**src/rtl/stopwatch_counter.sv**
```systemverilog
// BCD stopwatch MM:SS.mmm fed by a 1 ms tick, with a lap-hold display and clear.
// The live count always runs; the display shows either the live count or a held lap snapshot.
module stopwatch_counter #(
    parameter int MIN_LIMIT = 59
) (
    input  logic        clk,
    input  logic        reset,
    input  logic        ms_tick,
    input  logic        clear,
    input  logic        lap,
    output logic [11:0] ms_bcd,
    output logic [7:0]  sec_bcd,
    output logic [7:0]  min_bcd,
    output logic        lap_active,
    output logic        rollover
);

    localparam logic [7:0] MIN_LIMIT_BCD = {4'(MIN_LIMIT / 10), 4'(MIN_LIMIT % 10)};

    typedef enum logic {
        LIVE = 1'b0,
        HOLD = 1'b1
    } state_e;

    // Packed digit layout: [27:24] min tens .. [3:0] ms units
    logic [27:0] live_q, live_d;
    logic [27:0] hold_q, hold_d;
    logic [27:0] disp_q, disp_d;
    logic [27:0] nxt;
    state_e      state_q, state_d;
    logic        ms_tick_q, lap_q;
    logic        rollover_q, rollover_d;
    logic        inc, lap_rise, wrap;
    logic        c1, c2, c3, c4, c5, c6, c7;

    // Returns {carry_out, next_digit}; the >= test also pulls any stray non-BCD value back to 0.
    function automatic logic [4:0] bcd_step(input logic [3:0] digit,
                                            input logic [3:0] max_digit,
                                            input logic       cin);
        if (!cin)
            return {1'b0, digit};
        else if (digit >= max_digit)
            return {1'b1, 4'd0};
        else
            return {1'b0, digit + 4'd1};
    endfunction

    assign inc      = ms_tick & ~ms_tick_q;
    assign lap_rise = lap & ~lap_q;

    always_comb begin
        nxt = '0;
        {c1, nxt[3:0]}   = bcd_step(live_q[3:0],   4'd9, inc);
        {c2, nxt[7:4]}   = bcd_step(live_q[7:4],   4'd9, c1);
        {c3, nxt[11:8]}  = bcd_step(live_q[11:8],  4'd9, c2);
        {c4, nxt[15:12]} = bcd_step(live_q[15:12], 4'd9, c3);
        {c5, nxt[19:16]} = bcd_step(live_q[19:16], 4'd5, c4);
        {c6, nxt[23:20]} = bcd_step(live_q[23:20], 4'd9, c5);
        {c7, nxt[27:24]} = bcd_step(live_q[27:24], 4'd9, c6);
        wrap = (c5 && (live_q[27:20] == MIN_LIMIT_BCD)) || c7;

        live_d     = nxt;
        rollover_d = 1'b0;
        if (clear) begin
            live_d = '0;
        end else if (wrap) begin
            live_d     = '0;
            rollover_d = 1'b1;
        end
    end

    always_comb begin
        state_d = state_q;
        hold_d  = hold_q;
        case (state_q)
            LIVE: begin
                if (lap_rise) begin
                    hold_d  = live_q;
                    state_d = HOLD;
                end
            end
            HOLD: begin
                if (lap_rise)
                    state_d = LIVE;
            end
            default: state_d = LIVE;
        endcase
        disp_d = (state_d == HOLD) ? hold_d : live_q;
    end

    always_ff @(posedge clk) begin
        if (reset) begin
            state_q    <= LIVE;
            ms_tick_q  <= 1'b0;
            lap_q      <= 1'b0;
            live_q     <= '0;
            hold_q     <= '0;
            disp_q     <= '0;
            rollover_q <= 1'b0;
        end else begin
            state_q    <= state_d;
            ms_tick_q  <= ms_tick;
            lap_q      <= lap;
            live_q     <= live_d;
            hold_q     <= hold_d;
            disp_q     <= disp_d;
            rollover_q <= rollover_d;
        end
    end

    assign ms_bcd     = disp_q[11:0];
    assign sec_bcd    = disp_q[19:12];
    assign min_bcd    = disp_q[27:20];
    assign lap_active = (state_q == HOLD);
    assign rollover   = rollover_q;

endmodule
```
**config.mk**
```make
export PLATFORM = asap7
export DESIGN_NAME = stopwatch_counter
export DESIGN_NICKNAME = d
export VERILOG_FILES = /design/src/rtl/stopwatch_counter.sv
export SDC_FILE = /design/constraint.sdc
export NUM_CORES = 1
export LEC_CHECK = 0
export ABC_AREA = 1
export BUFFER_PORTS_ARGS = -buffer_cell BUFx2_ASAP7_75t_R
export CAP_MARGIN = 20
export CORE_MARGIN = 1
export CORE_UTILIZATION = 45
export CORNER = TC
export CTS_CLUSTER_SIZE = 20
export DETAILED_ROUTE_END_ITERATION = 8
export PLACE_DENSITY = 0.71
export SYNTH_ARGS = -nofsm -noshare
export SYNTH_HDL_FRONTEND = slang
export SYNTH_SLANG_ARGS = --single-unit
export TNS_END_PERCENT = 10
```
**constraint.sdc**
```tcl
# times in ps, capacitances in fF
create_clock -name clk -period 357 [get_ports clk]
set_input_delay 53.55 -clock clk [delete_from_list [all_inputs] [get_ports clk]]
set_output_delay 53.55 -clock clk [all_outputs]
set_load 3 [all_outputs]
```
### Word-level counts from Yosys, hierarchy flattened

Cells that the tools add are included.

* add/sub/neg operators: 7
* $lt $le $gt $ge: 7
* equal/unequal tests: 1
* muxes and demuxes: 21
* bitwise operators: 5
* reduce and logical (&&, ||, !) cells: 4

Operators by type and width (count)
* $mux W28: 3
* $mux W5: 14
* $add A4 B1 Y4 const B: 7
* $ge A4 B4 Y1 const B: 6
* $eq A8 B7 Y1 const B: 1
* $ge A4 B3 Y1 const B: 1
* $mux W1: 3
* $not A1 Y1: 3
* $reduce_or A3 Y1: 1
* $and A1 B1 Y1: 2
* $pmux W1 S2: 1
* $reduce_or A2 Y1: 1
* $logic_and A1 B1 Y1: 1
* $logic_or A1 B1 Y1: 1

* register bits: 88
* bits of input ports: 5
* logic and storage cells: 58

### Depth between registers and ports, before layout

Gate-level depths: netlist of the first run.

* word-level depth: 11
* gate-level depth with buffers: 8
* depth with buffers taken out: 8

### Least setup slack after synthesis of the first run

No wires, ideal clock.

* path kind: reg2reg
* start point: register ms_tick_q
* end point: register live_q[20]
* library setup time: 20.9 ps
* data arrival time: 260.5 ps
* setup slack: 75.6 ps
* stages on the path, launching flop included: 9
* buffers on the path: 1
* period minus slack after synthesis: 281.4 ps
* path through: DFFHQNx1 -> NAND2x2 -> NOR2x2 -> NAND2x2 -> NOR3x2 -> NAND3x2 -> OAI21x1 -> BUFx6f -> AOI21x1

* longest elaborated chain between the ends: 11
* elaborated cells on any way between the ends: 12

Ends and longest elaborated chain
* from (decl): RTL line 31 `logic ms_tick_q, lap_q;`
* from (signal assigned): RTL line 102 `ms_tick_q <= ms_tick;`
* $not A1 Y1 (*): RTL line 48 `assign inc = ms_tick & ~ms_tick_q;`
* $and A1 B1 Y1 (*): RTL line 48
* $mux W5 (*) (5 in series): RTL line 40 `if (!cin)`
* $mux W5 (2 in series): RTL line 40
* $logic_or A1 B1 Y1: RTL line 60 `wrap = (c5 && (live_q[27:20] == MIN_LIMIT_BCD)) || c7;`
* $reduce_or A3 Y1 (no source line)
* to (signal assigned): RTL line 104 `live_q <= live_d;`
* to (decl): RTL line 26 `logic [27:0] live_q, live_d;`

Mark *: on every way between the ends. The rest lies on a longest branch, timed or not.
A chain may end at the register's enable or synchronous reset.

### Worst setup path in the final report of the first run

* start point: register ms_tick_q
* end point: register live_q[16]

* longest elaborated chain between the ends: 11
* elaborated cells on any way between the ends: 12

Ends and longest elaborated chain (RTL line)
* $not A1 Y1 (*): 48
* $and A1 B1 Y1 (*): 48
* $mux W5 (*) (4 in series): 40
* $mux W5 (3 in series): 40
* $logic_or A1 B1 Y1: 60
* $reduce_or A3 Y1 (no source line)

Marked as above.

==> results, run 1 <==
- The run finished with clean final reports.
- Total power for the finished layout comes to 523 uW.
- Cells fill about half of the core in the end.
- The I/O pin total is 35.
- The worst supply voltage drop on vdd is 2.75 mV.
- The layout cell share with drive strength beyond 1 is 31.4%.
- The count of different cell masters after synthesis is 31.
- The H-tree was split into 3 levels.
- Detailed routing inserted a total of 3535 vias.
- The cell type of the slowest stage on the worst timing path is DFFHQNx1_ASAP7_75t_R.
- The via count of the first global-routing pass is between 3000 and 4000.
- The kind of capture point of the worst setup path is a flip-flop.
- The post-placement setup slack is 46.5 ps.
- The hold path startpoint is lap.
- The iteration count of the initial detailed-routing pass is 3.
- The cell that appears most often on the critical path is NAND2x2_ASAP7_75t_R.
- The number of design rule violations left after detail routing is 0.
- 0 antenna diodes ended up in the layout.
- Once the floorplan was initialized, standard cells occupied between 40% and 50% of the core.
- The number of synthesized register bits is 85.
- The routed design has 837 um of wire.
- The critical path starts at ms_tick_q$_SDFF_PP0_.
- The total power per unit cell area is ~8000 mW/mm^2.
- The average size of a mapped cell is 0.128 um^2.
- The buffering stage count on the worst path with inverters included is 1.
- The maximum buffer depth of the clock tree is 2.
- Setup repair after global routing left no endpoint under its margin.
- The library cells used most frequently in the layout, excluding fill and tap cells, are INVx1_ASAP7_75t_R, DFFHQNx1_ASAP7_75t_R, NAND2x1_ASAP7_75t_R.
- The smallest clock period supported by the final layout is computed as about 300 ps.
- The critical path startpoint category is a flip-flop.
- The TritonCTS clock tree is done.
- In this run the remaining antenna-violating nets after routing total 0.
- The final cell area excluding filler cells is 63.5 um^2.
- The sum of M3 wire segment lengths after detailed routing is 423 um.
- The horizontal die dimension is 13.4 um.
- Entering global routing, the biggest net connects 32 pins.
- By startpoint and endpoint, the worst setup path is classified as reg -> reg.
- The number of nets in the synthesized netlist is 459.
- The area of the core is 126 um^2.
- The sum of negative setup slack is 0 ps.
- The analysis attributes to cell leakage a power of 56.3 nW.
- The number of resized instances in the post-cts repair step is 0.
- After detailed routing, the wire length on M2 is about 340 um.
- The number of warnings printed during yosys synthesis is 1.
- The cell area after synthesis is around 58 um^2.
- The max-cap check violation count is 0.
- Dividing the detail-routed wire length by the instance count gives 1.47 um.
- Headroom to the max-slew limit came out at 50.9%.
- The final net count is 488.
- The overall die area is 179 um^2.
- After the first detailed-routing iteration, the DRC count stood at 88.
- The HPWL after detailed placement is about 610 um.
- The startpoint of the worst-slack reg-to-reg timing path is ms_tick_q$_SDFF_PP0_.
- The most common cell after layout, fill and taps aside is INVx1_ASAP7_75t_R.
- The signal on the critical path passes through NAND2x2 -> NOR2x2 -> NAND2x2 -> NOR3x2 -> NAND3x2 -> OAI21x1 -> BUFx3 -> AOI21x1.
- The die is 13.4 um tall.
- For this run, the top clock speed supported by timing is between 3000 and 4000 MHz.
- The cell class contributing the biggest share of worst-path delay is simple AND/OR/NAND/NOR gates.
- The number of clock buffers added by TritonCTS is 9.
- The worst min-delay path class is in -> reg.
- The clock arrives with 4.34 ps of skew.
- Counting every sink on the clock net gives 85.
- The number of buffers added on ports is 33.
- The arrival time reported for the critical path endpoint is 352 ps.
- Final hold analysis gives a worst-case slack of 11.6 ps.
- At the pin with the least slew margin, the transition time is 157 ps.
- The placer congestion estimate is 0.529.
- The floorplan has 41 rows.
- After the flow finishes, the layout carries non-filler instances totaling around 570.
- The area added between synthesis and finish is 8.94%.
- For this run, the slowest stage of the critical path takes 67 ps.
- The total overflow left after global routing is 0.
- The hold-fix buffer count after cts is 0.
- The post-CTS setup repair buffer count is 0.
- After clock tree synthesis, the clock-pin slew on the worst setup and hold paths is ~24 ps.
- For the worst-skew pair, the clock arrives at the later sink with an insertion delay of 64 ps.
- The final number of max-transition violations was 0.
- The number of instances in the placed design is 554.
- The post-detailed-placement cell area is 61.8 um^2.
- The root cell of the clock tree is BUFx4_ASAP7_75t_R.
- The first global-routing pass estimated about 1.5 mm of wire.
- The detailed-routed wire length on M4 is 45 um.
- After detailed routing, the number of vias per cell comes to just over 6.
- The post-synthesis cell count is 454.
- The all-layer global routing usage is 6.16%.
- The final count of negative-setup-slack endpoints is 0.
- The fraction of the cycle the final worst path needs is between 80 and 90%.
- The post-synthesis sequential area ratio is 42.6%.
- At the worst endpoint, the required time is 407 ps.
- Of all nets on the critical path, the largest fanout is 15.
- After layout, the worst setup slack is approximately 55 ps.
- The count of endpoints failing hold in the final timing report is 0.
## cell families (layout without fill, tap and decap cells)
group	after synthesis	in the layout	synth area share, %
buffers and inverters	122	155	11.0
flip-flops	85	85	42.6
AND/OR/NAND/NOR	138	138	25.3
AO/OA/AOI/OAI	104	104	20.0
other	1	1	0.0751
XOR/XNOR	4	4	1.10
## synth_stat cells
| cell type | count | area share (%) |
|---|---|---|
| XOR2x2_ASAP7_75t_R | 4 | 1.1 |
| BUFx4f_ASAP7_75t_R | 1 | 0.20 |
| BUFx6f_ASAP7_75t_R | 1 | 0.25 |
| OA21x2_ASAP7_75t_R | 11 | 1.9 |
| AOI21x1_ASAP7_75t_R | 13 | 2.6 |
| OA22x2_ASAP7_75t_R | 1 | 0.25 |
| AND2x2_ASAP7_75t_R | 8 | 1.2 |
| NOR3x1_ASAP7_75t_R | 1 | 0.28 |
| NAND3x2_ASAP7_75t_R | 1 | 0.50 |
| OR3x1_ASAP7_75t_R | 6 | 0.90 |
| TIELOx1_ASAP7_75t_R | 1 | 0.075 |
| NOR3x2_ASAP7_75t_R | 5 | 2.5 |
| OAI21x1_ASAP7_75t_R | 9 | 1.8 |
| BUFx3_ASAP7_75t_R | 3 | 0.45 |
| DFFHQNx1_ASAP7_75t_R | 85 | 43 |
| AND3x1_ASAP7_75t_R | 4 | 0.60 |
| AO32x1_ASAP7_75t_R | 1 | 0.20 |
| AND4x1_ASAP7_75t_R | 2 | 0.35 |
| AO21x1_ASAP7_75t_R | 13 | 2.0 |
| OR4x1_ASAP7_75t_R | 1 | 0.18 |
| NAND3x1_ASAP7_75t_R | 10 | 2.8 |
| BUFx12f_ASAP7_75t_R | 1 | 0.45 |
| OA211x2_ASAP7_75t_R | 55 | 11 |
| INVx2_ASAP7_75t_R | 1 | 0.10 |
| AOI22x1_ASAP7_75t_R | 1 | 0.25 |
| INVx1_ASAP7_75t_R | 97 | 7.3 |
| NOR2x2_ASAP7_75t_R | 8 | 2.0 |
| BUFx2_ASAP7_75t_R | 18 | 2.3 |
| NOR2x1_ASAP7_75t_R | 16 | 2.4 |
| NAND2x2_ASAP7_75t_R | 2 | 0.50 |
| NAND2x1_ASAP7_75t_R | 74 | 11 |
## flip-flops by register name (all words and copies together), names as in the netlist
register and flops:
disp_q 27, hold_q 27, lap_active 1, lap_q 1, live_q 27, ms_tick_q 1, rollover 1
## final timing paths
kind	endpoint	slack, ps	depth (start not counted)
setup reg to reg	live_q[16]$_SDFFE_PP0P_	55	8
setup / recovery	live_q[16]$_SDFFE_PP0P_	55	8
hold reg to reg	live_q[18]$_SDFFE_PP0P_	71	2
hold / removal	lap_q$_SDFF_PP0_	12	2
## per-layer routing
layer	global-route usage, %	vias to the layer above	share of wire (%)
M1	-	1488	-
M2	13.3	1908	41
M3	12.3	104	51
M4	2.03	35	5.4
M5	2.61	0	3.5
M6	0	0	0
M7	0	-	0
## power breakdown
| group | switching (mW) | internal [mW] |
|---|---|---|
| combinational | 0.0293 | 0.0218 |
| clock | 0.0886 | 0.0820 |
| sequential | 0.00656 | 0.295 |
## final cells by class
cell class | instances | area [um^2]
clock buffer | 15 | 1.66
fill | 637 | 62.1
inverter | 98 | 4.30
multi-input combinational | 246 | 27.0
sequential | 85 | 24.8
tap | 82 | 2.39
tie | 1 | 0.0437
timing repair buffer | 42 | 3.25
(Power assumes the default switching activity.)
==> run 2, diff against run 1 <==
==> constraint.sdc (replaced) <==
# times in ps, capacitances in fF
create_clock -name clk -period 310 [get_ports clk]
set_input_delay 46.5 -clock clk [delete_from_list [all_inputs] [get_ports clk]]
set_output_delay 46.5 -clock clk [all_outputs]
set_load 3 [all_outputs]
==> results, run 2 (synthesized netlist as in run 1, its figures left out) <==
- The cell class contributing the biggest share of worst-path delay is simple AND/OR/NAND/NOR gates.
- The max-cap check violation count is 0 (unchanged).
- The area of the core came to 126 um^2 (unchanged).
- The number of buffers added on ports is 33 (unchanged).
- The area added between synthesis and finish is 10.5%.
- The minimum clock period after layout is 287 ps (-14.5 ps).
- The cell depth of the worst flop-to-flop path is 8 (unchanged).
- The total routed wirelength came to 841 um (+0.48%).
- The area of the multi-input gates was 27.0 um^2 (unchanged).
- The clock-pin slew of the registers on the worst-case setup and hold paths is 25 ps (about the same).
- The tightest min-delay check is of the in -> reg type.
- The effective utilization at floorplan is 46.4% (unchanged).
- The worst setup skew after layout came to 4.77 ps (+0.435 ps).
- Walking the worst path, the cells encountered are NAND2x2 -> NOR2x2 -> NAND2x2 -> NOR3x2 -> NAND3x2 -> OAI21x1 -> BUFx3 -> AOI21x1.
- The average detailed-routed wire length per instance came to 1.46 um (-0.74%).
- The root cell of the clock tree is BUFx4_ASAP7_75t_R.
- The buffering stage count on the worst path with inverters included is 1 (unchanged).
- The final net count came to 494 (+1.2%).
- The critical path startpoint category is a flip-flop.
- The total global routing overflow is 0 (unchanged).
- The number of clock sinks seen by CTS came to 85 (unchanged).
- The iteration count of the initial detailed-routing pass was 3 (unchanged).
- The arrival time reported for the critical path endpoint was 338 ps (-14 ps).
- The placer congestion estimate is 0.515 (-2.6%).
- The top achievable clock speed was 3480 MHz (+5.0%).
- The final antenna-violating net count is 0 (unchanged).
- The number of design rule violations left after detail routing is 0 (unchanged).
- The leakage power came to 58.1 nW (+3.1%).
- The number of gates on the worst path with buffers counted is 8 (unchanged).
- TritonCTS built the clock tree.
- The number of vias per cell is 6.12 (-1.5%).
- The length of routed wiring on M2 is 342 um (+0.88%).
- The critical path in this run is classified as reg -> reg.
- The run finished with clean final reports.
- The all-layer global routing usage is 6.22% (+0.059 points).
- The count of endpoints failing hold in the final timing report was 0 (unchanged).
- The number of clock buffers inserted by TritonCTS is 9 (unchanged).
- The number of cells traversed by the worst hold path was 2 (unchanged).
- The final number of max-transition violations is 0 (unchanged).
- The largest fanout of any net on the critical path is 11 (-4).
- The maximum number of pins on one net before global-route repair was 58 (+81%).
- The maximum buffer depth of the clock tree is 2 (unchanged).
- The number of resized instances in the post-cts repair step is 0 (unchanged).
- The die height was 13.4 um (unchanged).
- The sum of M3 wire segment lengths after detailed routing came to 419 um (-0.95%).
- The cell row count was 41 (unchanged).
- The horizontal die dimension is 13.4 um (unchanged).
- The slowest stage of the critical path belongs to the cell DFFHQNx1_ASAP7_75t_R.
- The overall die area is 179 um^2 (unchanged).
- The critical path's largest stage delay is 67 ps (about the same).
- The fraction of the cycle the final worst path needs is 92.7% (+8.1 points).
- The worst supply voltage drop on vdd was 2.94 mV (+7.1%).
- The clock latency of the later-clocked register in the worst-skew pair came to 65 ps (about the same).
- The final count of negative-setup-slack endpoints came to 0 (unchanged).
- The kind of capture point of the worst setup path is a flip-flop.
- The number of fill cells is 656 (+3.0%).
- The largest registers in the layout are disp_q (27), hold_q (27), live_q (27).
- The I/O pin total is 35 (unchanged).
- The global-route wire length before repair is 1.47 mm (+0.82%).
- The cell occurring most often along the worst timing path is NAND2x2_ASAP7_75t_R.
- The number of levels the H-tree was split into is 3 (unchanged).
- The detailed-routed wire length on M4 is 46 um (+2.2%).
- The top cell types in the final layout, fill and taps aside, are INVx1_ASAP7_75t_R, DFFHQNx1_ASAP7_75t_R, NAND2x1_ASAP7_75t_R.
- The total via count in the routed design is 3526 (-0.25%).
- The post-route core utilization came to 51.3% (+0.72 points).
- The number of DRC markers in iteration 0 came to 96 (+9.1%).
- The area used by sequential logic in the layout is 24.8 um^2 (unchanged).
- The total inserted antenna cells is 0 (unchanged).
- The via count of the first global-routing pass is 3356 (-2.1%).
- The sum of negative setup slack was 0 ps (unchanged).
- The transition time of the tightest slew-check pin is 114 ps (-43.0 ps).
- The HPWL after detailed placement is 611 um (+0.28%).
- The most common cell after layout, fill and taps aside is INVx1_ASAP7_75t_R.
- The layout cell share with drive strength beyond 1 was 32.4% (+0.97 points).
- The total power per unit cell area is 9850 mW/mm^2 (+19%).
- The required arrival time at the worst endpoint is 361 ps (-46 ps).
- Setup repair after global routing left no endpoint under its margin.
- The max-slew headroom at the worst pin was 64.3% (+13 points).
[run 2: metal layers]
layer	part of all wire, %	vias up	GRT usage [%]
M6	0	0	0
M3	50	117	12.2
M4	5.5	34	1.83
M2	41	1874	13.6
M5	3.9	0	2.91
M1	-	1501	-
M7	0	-	0
[run 2: worst paths after layout]
check / from / to / slack [ps]
worst max-delay path: ms_tick_q$_SDFF_PP0_ / live_q[20]$_SDFFE_PP0P_ / 23
worst min-delay path: ms_tick / ms_tick_q$_SDFF_PP0_ / 7
worst max register to register: ms_tick_q$_SDFF_PP0_ / live_q[20]$_SDFFE_PP0P_ / 23
worst min register to register: live_q[18]$_SDFFE_PP0P_ / live_q[18]$_SDFFE_PP0P_ / 72
[run 2: per-stage QoR]
step           power [mW]  cells  cell area [um^2]  hold slack, ps  worst slack (ps)
3_3_place_gp        0.419    559              62.2            72.5              27.4
6_report            0.634    576              64.4            6.58              22.6
2_1_floorplan       0.412    454              58.2            53.5              28.6
4_1_cts             0.638    575              64.3            1.36              22.0
3_5_place_dp        0.420    559              62.2            72.5              21.7
5_1_grt             0.651    576              64.4            1.44              7.11
[run 2: where the power goes]
part	internal (mW)	total (mW)	switching [mW]
combinational	0.0253	0.0592	0.0339
sequential	0.339	0.347	0.00749
clock	0.120	0.228	0.108
total	0.484	0.634	0.149
[run 2: area by class of cell]
type / instances / area share (%)
Clock buffer: 15 / 3.08
Clock inverter: 1 / 0.113
Inverter: 98 / 6.68
Multi-Input combinational cell: 246 / 42.0
Sequential cell: 85 / 38.5
Tap cell: 82 / 3.72
Tie cell: 1 / 0.0680
Timing Repair Buffer: 48 / 5.85
[run 2: timing repair]
action / 4_1_cts / 5_1_grt
setup buffers: 0 / 0
hold buffers: 0 / 1
hold endpoints to repair: 0 / 1
==> run 3, diff against run 2 <==
--- a/config.mk
+++ b/config.mk
@@ -11,9 +11,12 @@
 export CORE_MARGIN = 1
 export CORE_UTILIZATION = 45
 export CORNER = TC
+export CTS_BUF_LIST = BUFx8_ASAP7_75t_R
+export CTS_CLUSTER_DIAMETER = 25
 export CTS_CLUSTER_SIZE = 20
 export DETAILED_ROUTE_END_ITERATION = 8
 export PLACE_DENSITY = 0.71
+export SKIP_LAST_GASP = 1
 export SYNTH_ARGS = -nofsm -noshare
 export SYNTH_HDL_FRONTEND = slang
 export SYNTH_SLANG_ARGS = --single-unit
==> results, run 3 (synthesized netlist as in run 1, its figures left out) <==
- The run finished with clean final reports.
- The number of design rule violations left after detail routing was 0 (unchanged).
- The largest fanout of any net on the critical path came to 11 (unchanged).
- The fraction of the cycle the final worst path needs was 92.5% (-0.25 points).
- The maximum buffer depth of the clock tree is 2 (unchanged).
- The overall die area is 179 um^2 (unchanged).
- The effective utilization at floorplan came to 46.4% (unchanged).
- The all-layer global routing usage is 6.26% (+0.036 points).
- The post-detailed-placement cell area is 62.2 um^2 (unchanged).
- The arrival time reported for the critical path endpoint is 327 ps (-12 ps).
- The sum of negative setup slack is 0 ps (unchanged).
- The via count of the first global-routing pass was 3345 (-0.33%).
- The number of clock buffers inserted by TritonCTS is 9 (unchanged).
- The HPWL after detailed placement is 611 um (unchanged).
- The most common cell after layout, fill and taps aside is INVx1_ASAP7_75t_R.
- The iteration count of the initial detailed-routing pass is 3 (unchanged).
- The leakage power came to 58.5 nW (+0.69%).
- The smallest setup slack after layout is 23.3 ps (+0.782 ps).
- The share of total power in combinational logic is 9.0% (-0.3 points).
- The number of instances in the placed design is 559 (unchanged).
- The max-cap check violation count came to 0 (unchanged).
- The sum of internal, switching and leakage power is 655 uW (+3.3%).
- The cell class contributing the biggest share of worst-path delay is simple AND/OR/NAND/NOR gates.
- The number of levels the H-tree was split into was 3 (unchanged).
- The TritonCTS clock tree is done.
- The largest registers in the layout are disp_q (27), hold_q (27), live_q (27).
- The switching power share of the total is 23.3% (-0.30 points).
- The max-slew headroom at the worst pin is 64.2% (about the same).
- The power spent charging and discharging nets is 152 uW (+2.0%).
- The die height is 13.4 um (unchanged).
- The cell row count is 41 (unchanged).
- The number of clock sinks seen by CTS is 85 (unchanged).
- The area of the core is 126 um^2 (unchanged).
- The I/O pin total is 35 (unchanged).
- The final-layout worst hold slack is 16.4 ps (+9.85 ps).
- The critical path's largest stage delay was 64 ps (-2 ps).
- The total inserted antenna cells is 0 (unchanged).
- The worst setup skew after layout came to 3.25 ps (-1.52 ps).
- The final count of negative-setup-slack endpoints is 0 (unchanged).
- The horizontal die dimension is 13.4 um (unchanged).
- The area added between synthesis and finish is 10.9%.
- The part of the power in the clock network came to 37.6% (+1.7 points).
- The total routed wirelength was 840 um (-0.12%).
- The top achievable clock speed is 3490 MHz (+0.27%).
- The critical path startpoint category is a flip-flop.
- The transition time of the tightest slew-check pin was 114 ps (+0.189 ps).
- The register-to-register setup slack came to 23 ps (about the same).
- The clock-pin slew of the registers on the worst-case setup and hold paths is 17 ps (-8 ps).
- The tree is rooted in a BUFx8_ASAP7_75t_R.
- The global-route wire length before repair is 1.47 mm (-0.14%).
- The internal power contribution was 502 uW (+3.7%).
- The total via count in the routed design is 3523 (-0.085%).
- The hold-fix buffer count after cts is 0 (unchanged).
- The cell type of the slowest stage on the worst timing path is DFFHQNx1_ASAP7_75t_R.
- The post-placement setup slack is 21.7 ps (unchanged).
- The critical path goes through NAND2x2 -> NOR2x2 -> NAND2x2 -> NOR3x2 -> NAND3x2 -> OAI21x1 -> BUFx3 -> AOI21x1.
- The number of resized instances in the post-cts repair step is 0 (unchanged).
- The part of the power in registers is 53.4% (-1.3 points).
- The placer congestion estimate is 0.515 (unchanged).
- The critical setup path kind is reg -> reg.
- The final cell area excluding filler cells is 64.6 um^2 (+0.36%).
- The tightest min-delay check is of the in -> reg type.
- The worst supply voltage drop on vdd is 3.23 mV (+9.6%).
- The post-CTS setup repair buffer count is 0 (unchanged).
- The minimum clock period after layout is 287 ps (-0.782 ps).
- The maximum number of pins on one net before global-route repair is 58 (unchanged).
- The post-route core utilization came to 51.5% (+0.19 points).
- The required arrival time at the worst endpoint is 350 ps (-11 ps).
- The count of endpoints failing hold in the final timing report is 0 (unchanged).
- The final antenna-violating net count is 0 (unchanged).
- The average detailed-routed wire length per instance is 1.46 um (about the same).
- The layout cell share with drive strength beyond 1 is 32.0% (-0.34 points).
- The buffering stage count on the worst path with inverters included was 1 (unchanged).
- The cell occurring most often along the worst timing path is NAND2x2_ASAP7_75t_R.
- The number of DRC markers in iteration 0 is 96 (unchanged).
- The total power per unit cell area is 10100 mW/mm^2 (+3.0%).
- The final number of max-transition violations came to 0 (unchanged).
- Setup repair after global routing left no endpoint under its margin.
- The clock latency of the later-clocked register in the worst-skew pair is 54 ps (-10 ps).
- Leaving out fill and tap cells, the most frequent cells in the layout are INVx1_ASAP7_75t_R, DFFHQNx1_ASAP7_75t_R, NAND2x1_ASAP7_75t_R.
- The final net count is 493 (-0.20%).
- The number of vias per cell is 6.13 (about the same).
- The kind of capture point of the worst setup path is a flip-flop.
- The number of standard cells in the layout, taps in and fillers out is 575 (-0.17%).
- The number of buffers added on ports came to 33 (unchanged).
- The total global routing overflow is 0 (unchanged).
run 3: changes by cell type in the layout (fill, tap and decap cells not counted):
cell,previous run,this run
BUFx4f_ASAP7_75t_R,3,0
INVx4_ASAP7_75t_R,0,1
BUFx24_ASAP7_75t_R,1,0
BUFx4_ASAP7_75t_R,9,0
INVx2_ASAP7_75t_R,1,2
BUFx10_ASAP7_75t_R,1,0
BUFx8_ASAP7_75t_R,0,12
BUFx2_ASAP7_75t_R,35,33
INVx1_ASAP7_75t_R,97,98
run 3: worst reg2reg max path, stage by stage (launching register included):
cell	delay, ps
DFFHQNx1_ASAP7_75t_R	64
NAND2x2_ASAP7_75t_R	32
NOR2x2_ASAP7_75t_R	26
NAND2x2_ASAP7_75t_R	23
NOR3x2_ASAP7_75t_R	28
NAND3x2_ASAP7_75t_R	22
OAI21x1_ASAP7_75t_R	16
BUFx3_ASAP7_75t_R	40
AOI21x1_ASAP7_75t_R	21
run 3: routing by layer:
layer	vias up	routed length [um]	share of wire, %	GRT usage (%)
M1	1499	-	-	-
M2	1872	341	41	13.5
M3	117	418	50	12.3
M4	35	46	5.5	1.85
M5	0	34	4.0	3.14
M6	0	0	0	0
M7	-	0	0	0
run 3: power by group through the flow:
| stage | sequential [mW] | clock, mW | combinational (mW) |
|---|---|---|---|
| 3_5_place_dp | 0.361 | 0 | 0.0592 |
| 6_report | 0.350 | 0.246 | 0.0590 |
| 4_1_cts | 0.350 | 0.251 | 0.0596 |
| 2_1_floorplan | 0.360 | 0 | 0.0526 |
| 3_3_place_gp | 0.361 | 0 | 0.0587 |
| 5_1_grt | 0.350 | 0.260 | 0.0627 |
run 3: cell type report:
type                       instances  area, um^2
clock buffer                      12        2.10
clock inverter                     4       0.262
fill                             655        60.9
inverter                          98        4.30
multi-input combinational        246        27.0
sequential                        85        24.8
tap                               82        2.39
tie                                1      0.0437
timing repair buffer              47        3.69
run 3: path summary, 6_finish.rpt:
path / start / end / cells after the start
worst max-delay path: ms_tick_q$_SDFF_PP0_ / live_q[20]$_SDFFE_PP0P_ / 8
worst min register to register: live_q[18]$_SDFFE_PP0P_ / live_q[18]$_SDFFE_PP0P_ / 2
worst max register to register: ms_tick_q$_SDFF_PP0_ / live_q[20]$_SDFFE_PP0P_ / 8
worst min-delay path: lap / lap_q$_SDFF_PP0_ / 2
